## src/rtl/rv32i_types.sv

```systemverilog
// Shared integer-pipeline types: ALU opcodes and reservation-station entry layout.
// Tag fields are sized for the widest ROB tag; narrower tags are zero-extended.
package rv32i_types;

  typedef enum logic [2:0] {
    alu_add = 3'd0,
    alu_sll = 3'd1,
    alu_sra = 3'd2,
    alu_sub = 3'd3,
    alu_xor = 3'd4,
    alu_srl = 3'd5,
    alu_or  = 3'd6,
    alu_and = 3'd7
  } alu_ops;

  localparam int RS_TAG_MAX_W = 8;

  typedef struct packed {
    logic                    rdy;
    logic [31:0]             val;
    logic [RS_TAG_MAX_W-1:0] tag;
  } rs_src_t;

  typedef struct packed {
    logic                    busy;
    alu_ops                  aluop;
    logic [RS_TAG_MAX_W-1:0] dest_tag;
    rs_src_t                 src1;
    rs_src_t                 src2;
  } rs_entry_t;

  // A pending source captures the CDB value when the broadcast tag matches its producer.
  function automatic rs_src_t rs_wake(input rs_src_t src, input logic cdb_vld,
                                      input logic [RS_TAG_MAX_W-1:0] cdb_tag,
                                      input logic [31:0] cdb_data);
    rs_src_t res;
    res = src;
    if (cdb_vld && !src.rdy && (src.tag == cdb_tag)) begin
      res.rdy = 1'b1;
      res.val = cdb_data;
    end
    return res;
  endfunction

endpackage

```

## src/rtl/rs_prio_pick.sv

```systemverilog
// Find-first-set: index of the lowest set bit of req, plus a found flag.
// Purely combinational; idx is 0 when nothing is set.
module rs_prio_pick #(
  parameter int N = 4
) (
  input  logic [N-1:0]         req,
  output logic [$clog2(N)-1:0] idx,
  output logic                 found
);
  localparam int IDX_W = $clog2(N);

  always_comb begin
    idx   = '0;
    found = 1'b0;
    for (int i = N - 1; i >= 0; i--) begin
      if (req[i]) begin
        idx   = IDX_W'(i);
        found = 1'b1;
      end
    end
  end

endmodule

```

## src/rtl/alu_rs.sv

```systemverilog
// ALU reservation station: holds dispatched ops, wakes pending operands from the CDB,
// and presents the lowest-index operand-complete op to the ALU; issue is combinational from state.
module alu_rs
  import rv32i_types::*;
#(
  parameter int DEPTH = 4,
  parameter int TAG_W = 3
) (
  input  logic             clk,
  input  logic             rst_n,
  input  logic             flush,
  input  logic             dispatch_valid,
  output logic             dispatch_ready,
  input  alu_ops           dispatch_aluop,
  input  logic [TAG_W-1:0] dispatch_dest_tag,
  input  logic             dispatch_src1_rdy,
  input  logic             dispatch_src2_rdy,
  input  logic [31:0]      dispatch_src1_val,
  input  logic [31:0]      dispatch_src2_val,
  input  logic [TAG_W-1:0] dispatch_src1_tag,
  input  logic [TAG_W-1:0] dispatch_src2_tag,
  input  logic             cdb_valid,
  input  logic [TAG_W-1:0] cdb_tag,
  input  logic [31:0]      cdb_data,
  output logic             issue_valid,
  input  logic             issue_ready,
  output alu_ops           issue_aluop,
  output logic [31:0]      issue_a,
  output logic [31:0]      issue_b,
  output logic [TAG_W-1:0] issue_tag
);
  localparam int IDX_W = $clog2(DEPTH);

  rs_entry_t rs_q [DEPTH];
  rs_entry_t rs_d [DEPTH];

  logic [DEPTH-1:0]        free_vec;
  logic [DEPTH-1:0]        cand_vec;
  logic [IDX_W-1:0]        free_idx;
  logic [IDX_W-1:0]        sel_idx;
  logic                    free_found;
  logic                    sel_found;
  logic                    issue_fire;
  logic                    disp_fire;
  logic [RS_TAG_MAX_W-1:0] cdb_tag_x;
  rs_src_t                 disp_src1;
  rs_src_t                 disp_src2;

  assign cdb_tag_x = RS_TAG_MAX_W'(cdb_tag);

  always_comb begin
    free_vec = '0;
    cand_vec = '0;
    for (int i = 0; i < DEPTH; i++) begin
      free_vec[i] = ~rs_q[i].busy;
      cand_vec[i] = rs_q[i].busy & rs_q[i].src1.rdy & rs_q[i].src2.rdy;
    end
  end

  rs_prio_pick #(.N(DEPTH)) u_free_pick (.req(free_vec), .idx(free_idx), .found(free_found));
  rs_prio_pick #(.N(DEPTH)) u_sel_pick  (.req(cand_vec), .idx(sel_idx),  .found(sel_found));

  // Ready is from registered state only, so an issue in a full cycle does not open a slot.
  assign dispatch_ready = free_found;
  assign issue_valid    = sel_found;
  assign issue_fire     = sel_found & issue_ready;
  assign disp_fire      = dispatch_valid & free_found & ~flush;

  always_comb begin
    issue_aluop = alu_add;
    issue_a     = '0;
    issue_b     = '0;
    issue_tag   = '0;
    if (sel_found) begin
      issue_aluop = rs_q[sel_idx].aluop;
      issue_a     = rs_q[sel_idx].src1.val;
      issue_b     = rs_q[sel_idx].src2.val;
      issue_tag   = rs_q[sel_idx].dest_tag[TAG_W-1:0];
    end
  end

  // Incoming operands pass through the same wakeup as stored ones to cover the bypass case.
  always_comb begin
    disp_src1 = rs_wake('{rdy: dispatch_src1_rdy, val: dispatch_src1_val,
                          tag: RS_TAG_MAX_W'(dispatch_src1_tag)}, cdb_valid, cdb_tag_x, cdb_data);
    disp_src2 = rs_wake('{rdy: dispatch_src2_rdy, val: dispatch_src2_val,
                          tag: RS_TAG_MAX_W'(dispatch_src2_tag)}, cdb_valid, cdb_tag_x, cdb_data);
  end

  always_comb begin
    rs_d = rs_q;
    for (int i = 0; i < DEPTH; i++) begin
      if (rs_q[i].busy) begin
        rs_d[i].src1 = rs_wake(rs_q[i].src1, cdb_valid, cdb_tag_x, cdb_data);
        rs_d[i].src2 = rs_wake(rs_q[i].src2, cdb_valid, cdb_tag_x, cdb_data);
      end
    end
    if (issue_fire) begin
      rs_d[sel_idx].busy = 1'b0;
    end
    if (disp_fire) begin
      rs_d[free_idx].busy     = 1'b1;
      rs_d[free_idx].aluop    = dispatch_aluop;
      rs_d[free_idx].dest_tag = RS_TAG_MAX_W'(dispatch_dest_tag);
      rs_d[free_idx].src1     = disp_src1;
      rs_d[free_idx].src2     = disp_src2;
    end
    if (flush) begin
      for (int i = 0; i < DEPTH; i++) begin
        rs_d[i].busy = 1'b0;
      end
    end
  end

  always_ff @(posedge clk or negedge rst_n) begin
    if (!rst_n) begin
      for (int i = 0; i < DEPTH; i++) begin
        rs_q[i] <= '0;
      end
    end else begin
      for (int i = 0; i < DEPTH; i++) begin
        rs_q[i] <= rs_d[i];
      end
    end
  end

endmodule

```

## config.mk

```make
export PLATFORM = ihp-sg13g2
export DESIGN_NAME = alu_rs
export DESIGN_NICKNAME = d
export VERILOG_FILES = /design/src/rtl/rv32i_types.sv /design/src/rtl/rs_prio_pick.sv /design/src/rtl/alu_rs.sv
export SDC_FILE = /design/constraint.sdc
export NUM_CORES = 1
export LEC_CHECK = 0
export ABC_AREA = 1
export BUFFER_PORTS_ARGS = -buffer_cell sg13g2_buf_2
export CAP_MARGIN = 20
export CORE_AREA = 18 18 296 299
export CTS_CLUSTER_SIZE = 4
export DETAILED_ROUTE_END_ITERATION = 8
export DIE_AREA = 0 0 314 317
export PLACE_DENSITY = 0.72
export SLEW_MARGIN = 25
export SYNTH_ARGS = -nofsm -noshare
export SYNTH_HDL_FRONTEND = slang
export SYNTH_HIERARCHICAL = 1
export SYNTH_SLANG_ARGS = --single-unit
```

## constraint.sdc

```tcl
create_clock -name clk -period 1.6 [get_ports clk]
set_input_delay 0.24 -clock clk [delete_from_list [all_inputs] [get_ports clk]]
set_output_delay 0.24 -clock clk [all_outputs]
set_load 0.01 [all_outputs]
```

## ihp-sg13g2_excerpts/config.mk

```make
# From ihp-sg13g2/config.mk (excerpt)
# The design's config.mk overrides what is set with ?=.
export DONT_USE_CELLS += \
sg13g2_lgcp_1 \
sg13g2_sighold \
sg13g2_slgcp_1 \
sg13g2_dfrbp_2
export IO_PLACER_V ?= Metal2
export IO_PLACER_H ?= Metal3
export MIN_ROUTING_LAYER    ?= Metal2
export MAX_ROUTING_LAYER    ?= Metal5
```

## ihp-sg13g2_excerpts/tech.lef

```lef
# From ihp-sg13g2/lef/sg13g2_tech.lef (excerpt)
LAYER Metal2
  TYPE ROUTING ;
  DIRECTION VERTICAL ;
  PITCH 0.48 ;
  WIDTH 0.20 ;
END Metal2
LAYER Metal3
  TYPE ROUTING ;
  DIRECTION HORIZONTAL ;
  PITCH 0.42 ;
  WIDTH 0.20 ;
END Metal3
LAYER Metal4
  TYPE ROUTING ;
  DIRECTION VERTICAL ;
  PITCH 0.48 ;
  WIDTH 0.20 ;
END Metal4
LAYER Metal5
  TYPE ROUTING ;
  DIRECTION HORIZONTAL ;
  PITCH 0.42 ;
  WIDTH 0.20 ;
END Metal5
# From ihp-sg13g2/lef/sg13g2_stdcell.lef (excerpt)
SITE CoreSite
  CLASS CORE ;
  SIZE 0.48 BY 3.78 ;
END CoreSite
```

## ihp-sg13g2_excerpts/setRC.tcl

```tcl
# From ihp-sg13g2/setRC.tcl (excerpt)
# Resistance in kohm and capacitance in pF, per um of wire. Final timing uses extracted values instead.
set_layer_rc -layer Metal2 -resistance 2.53519E-03 -capacitance 1.69121E-04
set_layer_rc -layer Metal3 -resistance 1.54329E-03 -capacitance 1.82832E-04
set_layer_rc -layer Metal4 -resistance 6.31424E-04 -capacitance 1.66454E-04
set_layer_rc -layer Metal5 -resistance 6.84051E-04 -capacitance 8.57431E-05
set_wire_rc -signal -resistance 2.07259E-03 -capacitance 1.73072E-04
set_wire_rc -clock -resistance 2.48603E-03 -capacitance 1.44812E-04
```

## ihp-sg13g2_excerpts/cells.lib

```liberty
/* Parts of the Liberty data used for synthesis and timing (excerpt, values as in the source). It
   holds, for a selection of cell families, the type with the most instances after synthesis (run
   1). Some cells of the worst setup path after synthesis (run 1) are included. Some of that path's
   arcs have their delay table, with only the index points near the path's slews and loads.
   Everything else is left out. */
/* ihp-sg13g2/lib/sg13g2_stdcell_typ_1p20V_25C.lib */
library (sg13g2_stdcell_typ_1p20V_25C) {
  delay_model : table_lookup;
  capacitive_load_unit (1,pf);
  leakage_power_unit : "1pW";
  time_unit : "1ns";
  voltage_unit : "1V";
  nom_temperature : 25;
  nom_voltage : 1.2;
  operating_conditions (sg13g2_stdcell_typ_1p20V_25C) {
    process : 1;
    temperature : 25;
    voltage : 1.2;
  }
  lu_table_template (TIMING_DELAY_7x7ds1) {
    variable_1 : input_net_transition;
    variable_2 : total_output_net_capacitance;
  }
  cell (sg13g2_and3_1) {
    area : 12.7008;
    pin (X) {
      direction : "output";
      function : "(A*B*C)";
      timing () {
        related_pin : "A";
        timing_sense : positive_unate;
        timing_type : combinational;
        cell_rise (TIMING_DELAY_7x7ds1) {
          index_1 ("0.0186, 0.0966, 0.174");
          index_2 ("0.001, 0.0234, 0.039");
          values ( \
            "0.0899004, 0.165508, 0.209471", \
            "0.1217, 0.197818, 0.242069", \
            "0.144849, 0.222502, 0.266775" \
          );
        }
      }
    }
    pin (A) {
      direction : "input";
      capacitance : 0.00253572;
    }
    pin (B) {
      direction : "input";
      capacitance : 0.00251441;
    }
    pin (C) {
      direction : "input";
      capacitance : 0.00252248;
    }
  }
  cell (sg13g2_dfrbpq_1) {
    area : 48.9888;
    cell_leakage_power : 510.516;
    pin (Q) {
      direction : "output";
      function : "IQ";
      timing () {
        related_pin : "CLK";
        timing_sense : non_unate;
        timing_type : rising_edge;
        cell_rise (TIMING_DELAY_7x7ds1) {
          index_1 ("0.0186, 0.0966");
          index_2 ("0.001, 0.0234");
          values ( \
            "0.156312, 0.221556", \
            "0.193883, 0.259702" \
          );
        }
      }
    }
    pin (CLK) {
      direction : "input";
      capacitance : 0.00276968;
    }
    pin (D) {
      direction : "input";
      capacitance : 0.00141962;
    }
    pin (RESET_B) {
      direction : "input";
      capacitance : 0.00508666;
    }
    ff (IQ,IQN) {
      clear : "RESET_B'";
      clocked_on : "CLK";
      next_state : "D";
    }
  }
  cell (sg13g2_inv_1) {
    area : 5.4432;
    cell_leakage_power : 63.0032;
    pin (Y) {
      direction : "output";
      function : "!(A)";
    }
    pin (A) {
      direction : "input";
      capacitance : 0.00286745;
    }
  }
  cell (sg13g2_nand2_1) {
    area : 7.2576;
    cell_leakage_power : 81.2456;
    pin (Y) {
      direction : "output";
      function : "!(A*B)";
      timing () {
        related_pin : "B";
        timing_sense : negative_unate;
        timing_type : combinational;
        cell_fall (TIMING_DELAY_7x7ds1) {
          index_1 ("0.174, 0.3294, 0.6408");
          index_2 ("0.001, 0.0234");
          values ( \
            "0.0739712, 0.196359", \
            "0.0923331, 0.247586", \
            "0.116725, 0.327295" \
          );
        }
      }
    }
    pin (A) {
      direction : "input";
      capacitance : 0.00288593;
    }
    pin (B) {
      direction : "input";
      capacitance : 0.00297812;
    }
  }
  cell (sg13g2_nor2_1) {
    area : 7.2576;
    cell_leakage_power : 82.9235;
    pin (Y) {
      direction : "output";
      function : "!(A+B)";
    }
    pin (A) {
      direction : "input";
      capacitance : 0.00304068;
    }
    pin (B) {
      direction : "input";
      capacitance : 0.00291906;
    }
  }
  cell (sg13g2_nor2_2) {
    area : 10.8864;
    pin (Y) {
      direction : "output";
      function : "!(A+B)";
      timing () {
        related_pin : "A";
        timing_sense : negative_unate;
        timing_type : combinational;
        cell_fall (TIMING_DELAY_7x7ds1) {
          index_1 ("0.0186, 0.0966");
          index_2 ("0.001, 0.0234");
          values ( \
            "0.0236448, 0.0508169", \
            "0.0488899, 0.091966" \
          );
        }
      }
    }
    pin (A) {
      direction : "input";
      capacitance : 0.00580332;
    }
    pin (B) {
      direction : "input";
      capacitance : 0.00560432;
    }
  }
}
```

# ---- Yosys cells after proc, flatten, opt, wreduce, memory -nomap -nowiden
# Cells that the tools add are included.
dict set report op_classes {
  n_lt_le_gt_ge 4
  bitwise 14
  muxes 61
  n_eq_ne 10
  n_reduce_logical 32
}
# operator n
set ops {}
lappend ops {{$bwmux 376} 6}
lappend ops {{$demux 94 s2} 6}
lappend ops {{$mux 376} 2}
lappend ops {{$mux 82} 5}
lappend ops {{$mux 33} 10}
lappend ops {{$mux 93} 3}
lappend ops {{$bmux 94 s2} 1}
lappend ops {{$mux 94} 2}
lappend ops {{$mux 90} 1}
lappend ops {{$eq 8x3->1} 8}
lappend ops {{$mux 32} 2}
lappend ops {{$mux 41} 1}
lappend ops {{$logic_and 1x1->1} 22}
lappend ops {{$mux 2} 8}
lappend ops {{$mux 1} 12}
lappend ops {{$and 1x1->1} 11}
lappend ops {{$logic_not 1->1} 10}
lappend ops {{$eq 3x3->1} 2}
lappend ops {{$ge 3x3->1 const B} 2}
lappend ops {{$lt 3x1->1 const B} 2}
lappend ops {{$mux 3} 2}
lappend ops {{$not 2->3} 2}
lappend ops {{$not 1->1} 1}
dict set report word_totals {
  input_bits 119
  ff_bits 376
  elab_cells 157
}

# ---- Logic depth before layout (Yosys ltp)
# Gate-level depths: netlist (run 1).
dict set report logic_depth {
  ltp_word 20
  mapped_depth 13
}

# ---- Cells and area by module
# Netlist (run 1), hierarchy kept.
# mod n_inst cells_per_inst area_each_um2
set by_module_without_submodules {}
lappend by_module_without_submodules {alu_rs 1 2991 39733.5}
lappend by_module_without_submodules {rs_prio_pick 2 7 59.9}

# ---- Worst setup path before layout (run 1)
# Ideal clock, no wire load.
dict set report synth_timing {
  kind {register -> output}
  startpoint {register rs_q[93] in the netlist's numbering}
  endpoint {output issue_a[0]}
  arrival_time_ns 1.095
  path_stages_with_launch 10
  path_slack_ns 0.265
  t_required_ns 1.360
  path_cell_list {dfrbpq_1 and3_1 nor2_2 nor3_1 nand2_1 buf_1 buf_2 o21ai_1 a221oi_1 nor2_1}
}
dict set report synth_via {
  elab_chain_cells 11
  elab_cells_between_ends 15
  cone_classes {12 x mux; 3 x bitwise}
}
# element line
set synth_lines {}
lappend synth_lines {{start, declared} alu_rs.sv:34} ;# rs_entry_t rs_q [DEPTH];
lappend synth_lines {{start signal, assigned by index} alu_rs.sv:122} ;# rs_q[i] <= rs_d[i];
lappend synth_lines {{$and 1x1->1 (2 in series)} alu_rs.sv:56} ;# cand_vec[i] = rs_q[i].busy & rs_q[i].src1.rdy & rs_q[i].src2.rdy;
lappend synth_lines {{via cand_vec[3]} alu_rs.sv:38} ;# logic [DEPTH-1:0] cand_vec;
lappend synth_lines {{$mux 2 (4 in series)} rs_prio_pick.sv:16} ;# if (req[i]) begin
lappend synth_lines {{via sel_idx[1]} alu_rs.sv:40} ;# logic [IDX_W-1:0] sel_idx;
lappend synth_lines {{$not 2->3 (implied by the code)} alu_rs.sv:76} ;# issue_a = rs_q[sel_idx].src1.val;
lappend synth_lines {{$bmux 94 s2} alu_rs.sv:76}
lappend synth_lines {{$mux 93 (2 in series)} --}
lappend synth_lines {{$mux 32} alu_rs.sv:74} ;# if (sel_found) begin
lappend synth_lines {{end, declared} alu_rs.sv:28} ;# output logic [31:0] issue_a,
# The timed path passes the listed nets, and every way through them passes these cells. The select of a mux whose other input is x is not followed.

# ---- Worst setup path in the final report (run 1)
dict set report layout_timing {
  startpoint {register rs_q[40] in the netlist's numbering}
  endpoint {output issue_a[13]}
}
dict set report layout_via {
  elab_chain_cells 10
  elab_cells_between_ends 14
  cone_classes {12 x mux; 2 x bitwise}
}
# element line
set layout_lines {}
lappend layout_lines {{$and 1x1->1} alu_rs.sv:56}
lappend layout_lines {{via cand_vec[3]} alu_rs.sv:38}
lappend layout_lines {{$mux 2 (4 in series)} rs_prio_pick.sv:16}
lappend layout_lines {{via sel_idx[1]} alu_rs.sv:40}
lappend layout_lines {{$not 2->3 (implied by the code)} alu_rs.sv:76}
lappend layout_lines {{$bmux 94 s2} alu_rs.sv:76}
lappend layout_lines {{$mux 93 (2 in series)} --}
lappend layout_lines {{$mux 32} alu_rs.sv:74}
# The timed path passes the listed nets, and every way through them passes these cells. The select of a mux whose other input is x is not followed.

# ---- The excerpt's cells in the synthesized netlist (run 1)
# cell n total_area_um2
set synth_cells_by_type {}
lappend synth_cells_by_type {nor2_1 502 3643.3}
lappend synth_cells_by_type {nand2_1 463 3360.3}
lappend synth_cells_by_type {inv_1 321 1747.3}
lappend synth_cells_by_type {dfrbpq_1 316 15480.5}
lappend synth_cells_by_type {nor2_2 122 1328.1}
lappend synth_cells_by_type {and3_1 4 50.8}
lappend synth_cells_by_type {{types not in the excerpt (21)} 1277 14243.0}
lappend synth_cells_by_type {total 3005 39853.3}

# ---- Cell delays on the worst setup path before layout (run 1)
# Ideal clock, no wire load.
dict set report synth_path_start {
  kind {register -> output}
  launch_clk_at_ns 0.0000
}
# cell pins edge_in_out input_slew_ns load_cap_pF cell_delay_ns out_arrival_ns
set synth_arcs {}
lappend synth_arcs {dfrbpq_1 {CLK to Q} {rise to rise} 0.0000 0.0147 0.1872 0.1872}
lappend synth_arcs {and3_1 {A to X} {rise to rise} 0.0697 0.0088 0.1374 0.3246}
lappend synth_arcs {nor2_2 {A to Y} {rise to fall} 0.0551 0.0057 0.0427 0.3672}
lappend synth_arcs {nor3_1 {C to Y} {fall to rise} 0.0270 0.0120 0.1570 0.5242}
lappend synth_arcs {nand2_1 {B to Y} {rise to fall} 0.1872 0.0022 0.0824 0.6067}
lappend synth_arcs {buf_1 {A to X} {fall to fall} 0.0461 0.0212 0.1144 0.7211}
lappend synth_arcs {buf_2 {A to X} {fall to fall} 0.0736 0.0315 0.1283 0.8494}
lappend synth_arcs {o21ai_1 {A2 to Y} {fall to rise} 0.0609 0.0029 0.0883 0.9377}
lappend synth_arcs {a221oi_1 {C1 to Y} {rise to fall} 0.0718 0.0028 0.0477 0.9854}
lappend synth_arcs {nor2_1 {B to Y} {fall to rise} 0.0766 0.0100 0.1094 1.0948}
dict set report synth_path_end {
  arrival_time_ns 1.0948
  t_required_ns 1.3600
  path_slack_ns 0.2652
}

==> results.json, run 1 <==
{
  "slew_viols_final": 0,
  "synth_most_common_cell": "nor2_1",
  "minimum_setup_slack_among_reg_to_reg_paths_ns": -0.05,
  "routed_wire_length_per_instance_um": 31.5,
  "timing.final.crit_share_pct": 120,
  "synth_area_sq_mm": 0.0399,
  "syn-num-nets": 3124,
  "path_max_fanout": 7,
  "slew_headroom_pct": 86.4,
  "min_delay_path_depth": 3,
  "pwr_density_cell_mw_per_mm2": 557,
  "finalNetCount": 3654,
  "syn_to_final_growth_pct": 24.9,
  "violated_checks": "max-fanout violations, negative setup slack",
  "top_regs": "rs_q (316)",
  "synth_top_area_share_pct": 38.8,
  "clock_tree.htree_level_count": 4,
  "post_synth_inst_count": 3005,
  "die-width_um": 314,
  "post_synth_top_area_cell": "dfrbpq_1",
  "clock_tree_from_tritoncts": "done",
  "critical-path-max-stage-delay_ns": 0.18,
  "synth_area_per_cell_sq_um": 13.3,
  "required_time_at_the_endpoint_of_the_critical_path_ns": 1.36,
  "synth.ff_latch_count": 316,
  "clock_sink_count": 316,
  "max_clock_freq_mhz": 520,
  "filler_cell_count": 3864,
  "comb_power_share_pct": 11.9,
  "root_buffer": "buf_16",
  "numCtsBuffers": 96,
  "design.die.area_sq_mm": 0.0995,
  "worst_hold_path_type": "primary input to register",
  "largest_register_ffs": 316,
  "fin_ws_ns": -0.324,
  "boundaryPins": 191,
  "worstSetupPathType": "register to output port",
  "grt-ovfl-total": 0,
  "remaining_drc_errors": 0,
  "layout-drive-gt1-share_pct": 27.6,
  "netlist-cell-type-count": 27,
  "hold_path_startpoint": "dispatch_aluop[2]",
  "synthesis.yosys.warnings": 5,
  "drt-total-wl_um": 111000,
  "hold_viol_final": 0,
  "grt_antenna_before_repair": 0,
  "grt_max_degree": 17,
  "route.antenna.remaining_nets": 0,
  "p_sw_share_pct": 20.6,
  "ys_top_cells_by_area": "dfrbpq_1, nor2_1, nand2_1, nand3_1, nor3_1",
  "critical_path.cell_chain": "and3_2 -> nor2_2 -> nor3_2 -> buf_2 -> nand2_2 -> buf_8 -> buf_1 -> buf_4 -> o21ai_1 -> a221oi_1 -> nor2_1 -> buf_2",
  "whs_ns": 0.109,
  "outcome": "complete, but fails checks",
  "worst_r2r_endpoint": "rs_q[24]",
  "clockPowerShare_pct": 43.6,
  "unrepaired_setup_endpoints_after_global_routing": "yes",
  "total_power_w": 0.0278,
  "floorplan.core_area_sq_mm": 0.0776,
  "reg2reg_from": "rs_q[375]",
  "cap_violations": 0,
  "power.share.sequential_pct": 44.5,
  "grt_first_pass_wirelength_um": 163000,
  "power_switching_w": 0.00571,
  "cpMostUsedCell": "buf_2",
  "start_util_pct": 51.4,
  "vdd_ir_drop_max_mv": 27.8,
  "depth_of_the_worst_register_to_register_path": 14,
  "largest_register": "rs_q",
  "most_frequent_cells_after_synthesis": "nor2_1, nand2_1, inv_1, nand3_1, dfrbpq_1",
  "insertion_delay_ns": 0.32,
  "worst_clock_skew_ns": 0.00714,
  "critPathArrivalTime_ns": 1.68,
  "num_antenna_cells": 0,
  "gp_congestion": 0.527,
  "pins_over_their_fanout_limit": 1,
  "critPathSlowestCell": "dfrbpq_1",
  "most_instantiated_flip_flop_cell_in_the_synthesis_netlist": "dfrbpq_1",
  "cellInternalPower_w": 0.0220,
  "buffer_ports.inserted": 190,
  "tapCellCount": 0,
  "hold_path_end": "rs_q[186]",
  "clk_pin_slew_worst_paths_ns": 0.02,
  "finalSetupViolCount": 123,
  "cts-root-to-sink-buffers": 3,
  "place_hpwl_um": 84100,
  "drt_first_iter_violations": 2004,
  "fin_crit_ns": 1.92,
  "setup_total_negative_slack_ns": -18.57,
  "worstSetupEndpointType": "output port",
  "die_y_um": 317,
  "synth_seq_area_share_pct": 38.8,
  "vias": 22862,
  "timing_worst_slew_pin_value_ns": 0.342,
  "total_leakage_power_nw": 2180,
  "vias_per_instance": 6.47,
  "grtUsageTotal_pct": 14.1,
  "rows": 74,
  "first_global_vias": 21737,
  "count_of_tritonroute_iterations_in_the_first_routing_pass": 5,
  "timing.critical_path.from_type": "register"
}
timing repair:
item,4_1_cts,5_1_grt
setup buffers,20,27
hold buffers,0,0
pin swaps,37,78
setup endpoints to repair,95,314
gates resized for setup,88,180
cloned,0,0
layout by cell type (no fill, tap or decap), types with 5 or more instances in the layout:
cell and count:
inv_1 314, nand2_2 98, inv_2 8, nor3_1 245
a221oi_1 70, buf_1 238, nand2b_1 6, inv_8 5
buf_16 124, buf_8 132, a21oi_1 5, xnor2_1 24
dfrbpq_1 316, nor2_1 455, nand2_1 435, nand3_1 321
nor2_2 169, nand2b_2 60, buf_4 51, buf_2 292
o21ai_1 122, nor3_2 25, xor2_1 6
how the worst max path moves through the flow:
stage	from	to	slack, ns	cells after the start
2_1_floorplan	rs_q[93]	issue_a[0]	0.27	9
3_3_place_gp	rs_q[134]	issue_a[6]	-0.05	12
3_5_place_dp	rs_q[375]	rs_q[184]	-0.19	13
4_1_cts	rs_q[81]	issue_a[29]	-0.36	12
5_1_grt	rs_q[40]	issue_a[13]	-0.48	12
6_report	rs_q[40]	issue_a[13]	-0.32	12
worst max-delay path: cells and delay by family, from the launching register on:
family                 cells  cell delay (ns)
flip-flops                 1             0.18
AND/OR/NAND/NOR            5             0.46
AO/OA/AOI/OAI              2             0.23
buffers and inverters      5             0.48
through the flow:
stage                     setup WS (ns)  instances  utilization [%]  cell area, sq um
after CTS                        -0.364       3514             62.6             48600
after global placement          -0.0502       3396             55.8             43300
final                            -0.324       3534             64.2             49800
after floorplan                   0.265       3005                -             39900
after detailed placement         -0.186       3399             55.8             43300
after global routing             -0.480       3534             64.2             49800
logic make-up (layout without fill, tap and decap cells):
family / Yosys count / in the layout / share of synthesized area, %
and+or+nand+nor: 1822 / 1822 / 38.9
buffers and inverters: 639 / 1168 / 15.7
DFF: 316 / 316 / 38.8
AOI/OAI and AO/OA: 198 / 198 / 5.46
xor gates and xnor gates: 30 / 30 / 1.09
routing by layer:
metal	global-route usage, %	vias up	part of all wire [%]	wire length, um
Metal1	-	10819	-	-
Metal2	33.9	10654	47	52600
Metal3	22.6	1359	43	48400
Metal4	0.834	30	9.1	10100
Metal5	0	-	0.21	231
power by group through the flow:
stage          Sequential (W)  Combinational [W]  Clock [W]
6_report               0.0123            0.00330     0.0121
4_1_cts                0.0123            0.00315     0.0121
3_5_place_dp           0.0124            0.00305          0
3_3_place_gp           0.0123            0.00296          0
5_1_grt                0.0124            0.00362     0.0124
2_1_floorplan          0.0122            0.00209          0
final cells by class:
| class | instances | area [sq um] | area share [%] |
|---|---|---|---|
| clock buffers | 97 | 4400 | 8.84 |
| inverters | 331 | 1900 | 3.82 |
| multi-input cells | 2050 | 18600 | 37.3 |
| flip-flops and latches | 316 | 15500 | 31.1 |
| repair buffers | 740 | 9450 | 19.0 |
Note: power is estimated with default switching activity, not from simulation.
==> inputs of run 2 (changes only) <==
Settings changed: CORE_AREA 18 18 296 299 to 20 20 298 301, DIE_AREA 0 0 314 317 to 0 0 318 321.
==> results.json, run 2 (synthesized netlist as in run 1, its figures left out) <==
{
  "die-width_um": 318,
  "whs_ns": 0.102,
  "outcome": "complete, but fails checks",
  "clock_sink_count": 316,
  "count_of_tritonroute_iterations_in_the_first_routing_pass": 5,
  "tapCellCount": 0,
  "clock_tree_from_tritoncts": "done",
  "remaining_drc_errors": 0,
  "timing.final.crit_share_pct": 125,
  "finalNetCount": 3616,
  "start_util_pct": 52.1,
  "root_buffer": "buf_16",
  "design.die.area_sq_mm": 0.102,
  "grt_antenna_before_repair": 0,
  "filler_cell_count": 3759,
  "grtUsageTotal_pct": 13.8,
  "final_cell_mix": "nor2_1, nand2_1, nand3_1, inv_1, dfrbpq_1",
  "drt_first_iter_violations": 2006,
  "worst_clock_skew_ns": 0.00790,
  "insertion_delay_ns": 0.32,
  "vdd_ir_drop_max_mv": 11.8,
  "route.antenna.remaining_nets": 0,
  "timing_worst_slew_pin_value_ns": 0.296,
  "critical-path-max-stage-delay_ns": 0.20,
  "critPathArrivalTime_ns": 1.77,
  "floorplan.core_area_sq_mm": 0.0766,
  "setup_total_negative_slack_ns": -22.95,
  "slew_headroom_pct": 88.2,
  "syn_to_final_growth_pct": 24.8,
  "hold_fix_buffers_cts": 0,
  "final_common_cell": "nor2_1",
  "top_regs": "rs_q (316)",
  "fin_ws_ns": -0.405,
  "layout.cell_area.non_filler_sq_mm": 0.0497,
  "largest_register_ffs": 316,
  "critical_path.cell_chain": "and3_1 -> nor2_2 -> nor3_2 -> nor2_2 -> buf_2 -> buf_16 -> buf_16 -> nand2_2 -> o21ai_1 -> a221oi_1 -> nor2_1 -> buf_2",
  "rows": 73,
  "seq_area_sq_mm": 0.0155,
  "cap_violations": 0,
  "path_max_fanout": 8,
  "largest_register": "rs_q",
  "die_y_um": 321,
  "boundaryPins": 191,
  "vias": 22637,
  "vias_per_instance": 6.48,
  "violated_checks": "max-fanout violations, negative setup slack",
  "first_global_vias": 21924,
  "clk_pin_slew_worst_paths_ns": 0.02,
  "pins_over_their_fanout_limit": 1,
  "worstSetupPathType": "register to output port",
  "worst_hold_path_type": "primary input to register",
  "timing.critical_path.from_type": "register",
  "numCtsBuffers": 96,
  "critPathSlowestCell": "dfrbpq_1",
  "place_hpwl_um": 85100,
  "cts-root-to-sink-buffers": 3,
  "grt_first_pass_wirelength_um": 164000,
  "pwr_density_cell_mw_per_mm2": 558,
  "hold_viol_final": 0,
  "layout-drive-gt1-share_pct": 27.6,
  "multiInputGateArea_sq_mm": 0.0185,
  "num_antenna_cells": 0,
  "worstSetupEndpointType": "output port",
  "placedInstanceArea_sq_mm": 0.0434,
  "clock_tree.htree_level_count": 4,
  "finalSetupViolCount": 71,
  "required_time_at_the_endpoint_of_the_critical_path_ns": 1.36,
  "total_leakage_power_nw": 2130,
  "buffer_ports.inserted": 190,
  "unrepaired_setup_endpoints_after_global_routing": "yes",
  "fin_crit_ns": 2.01,
  "slew_viols_final": 0,
  "max_clock_freq_mhz": 499,
  "drt-total-wl_um": 112000,
  "grt-ovfl-total": 0,
  "gp_congestion": 0.551,
  "routed_wire_length_per_instance_um": 32.0,
  "grt_max_degree": 17
}
## run 2: changes by cell type in the layout (fill, tap and decap cells not counted), moves of 14 or more
cell,previous run,this run
buf_1,238,207
buf_8,132,110
buf_16,124,143
buf_4,51,33
nand2_1,435,418
nand2_2,98,115
nor2_1,455,472
nor2_2,169,152
buf_2,292,306
## run 2: final cells by class
class / count / area share [%]
Multi-Input combinational cell: 2050 / 37.2
Sequential cell: 316 / 31.1
Inverter: 331 / 3.84
Timing Repair Buffer: 702 / 19.0
Clock buffer: 97 / 8.85
## run 2: what timing repair did
action,CTS,global route
endpoints found under the setup margin,72,210
setup buffers,11,37
resized for setup,58,177
cloned,0,0
pin swaps,31,101
## run 2: per-layer routing
metal | GRT usage, % | wire length [um] | up-vias
Metal1 | - | - | 10710
Metal5 | 0.00665 | 252 | -
Metal3 | 21.8 | 48400 | 1404
Metal4 | 1.48 | 11000 | 27
Metal2 | 33.2 | 52100 | 10496
## run 2: worst paths after layout
| check | start | end | slack (ns) | cells after the start |
|---|---|---|---|---|
| max in group asynchronous | rst_n | rs_q[11] | 0.71 | 4 |
| worst max-delay path | rs_q[81] | issue_a[1] | -0.41 | 12 |
| worst min-delay path | dispatch_dest_tag[1] | rs_q[177] | 0.10 | 3 |
| min in group asynchronous | rst_n | rs_q[122] | 0.28 | 1 |
| worst min register to register | rs_q[271] | rs_q[271] | 0.28 | 2 |
| worst max register to register | rs_q[187] | rs_q[0] | 0.02 | 13 |
## run 2: through the flow
stage,utilization [%],total power [W],worst slack [ns],instances
3_5_place_dp,56.7,0.0154,-0.158,3354
6_report,65.0,0.0278,-0.405,3496
4_1_cts,63.1,0.0275,-0.394,3460
5_1_grt,65.0,0.0285,-0.535,3496
3_3_place_gp,56.7,0.0153,-0.0999,3354
2_1_floorplan,-,0.0143,0.265,3005
## run 2: critical path: cells and delay by family (launching register included)
family,cells,cell delay (ns)
flip-flops,1,0.20
AND/OR/NAND/NOR,6,0.63
AO/OA/AOI/OAI,2,0.24
buffers and inverters,4,0.38
## run 2: power breakdown
part           internal, W  total, W  switching (W)
logic              0.00139   0.00328        0.00190
registers           0.0119    0.0124       0.000502
clock network      0.00877    0.0121        0.00334
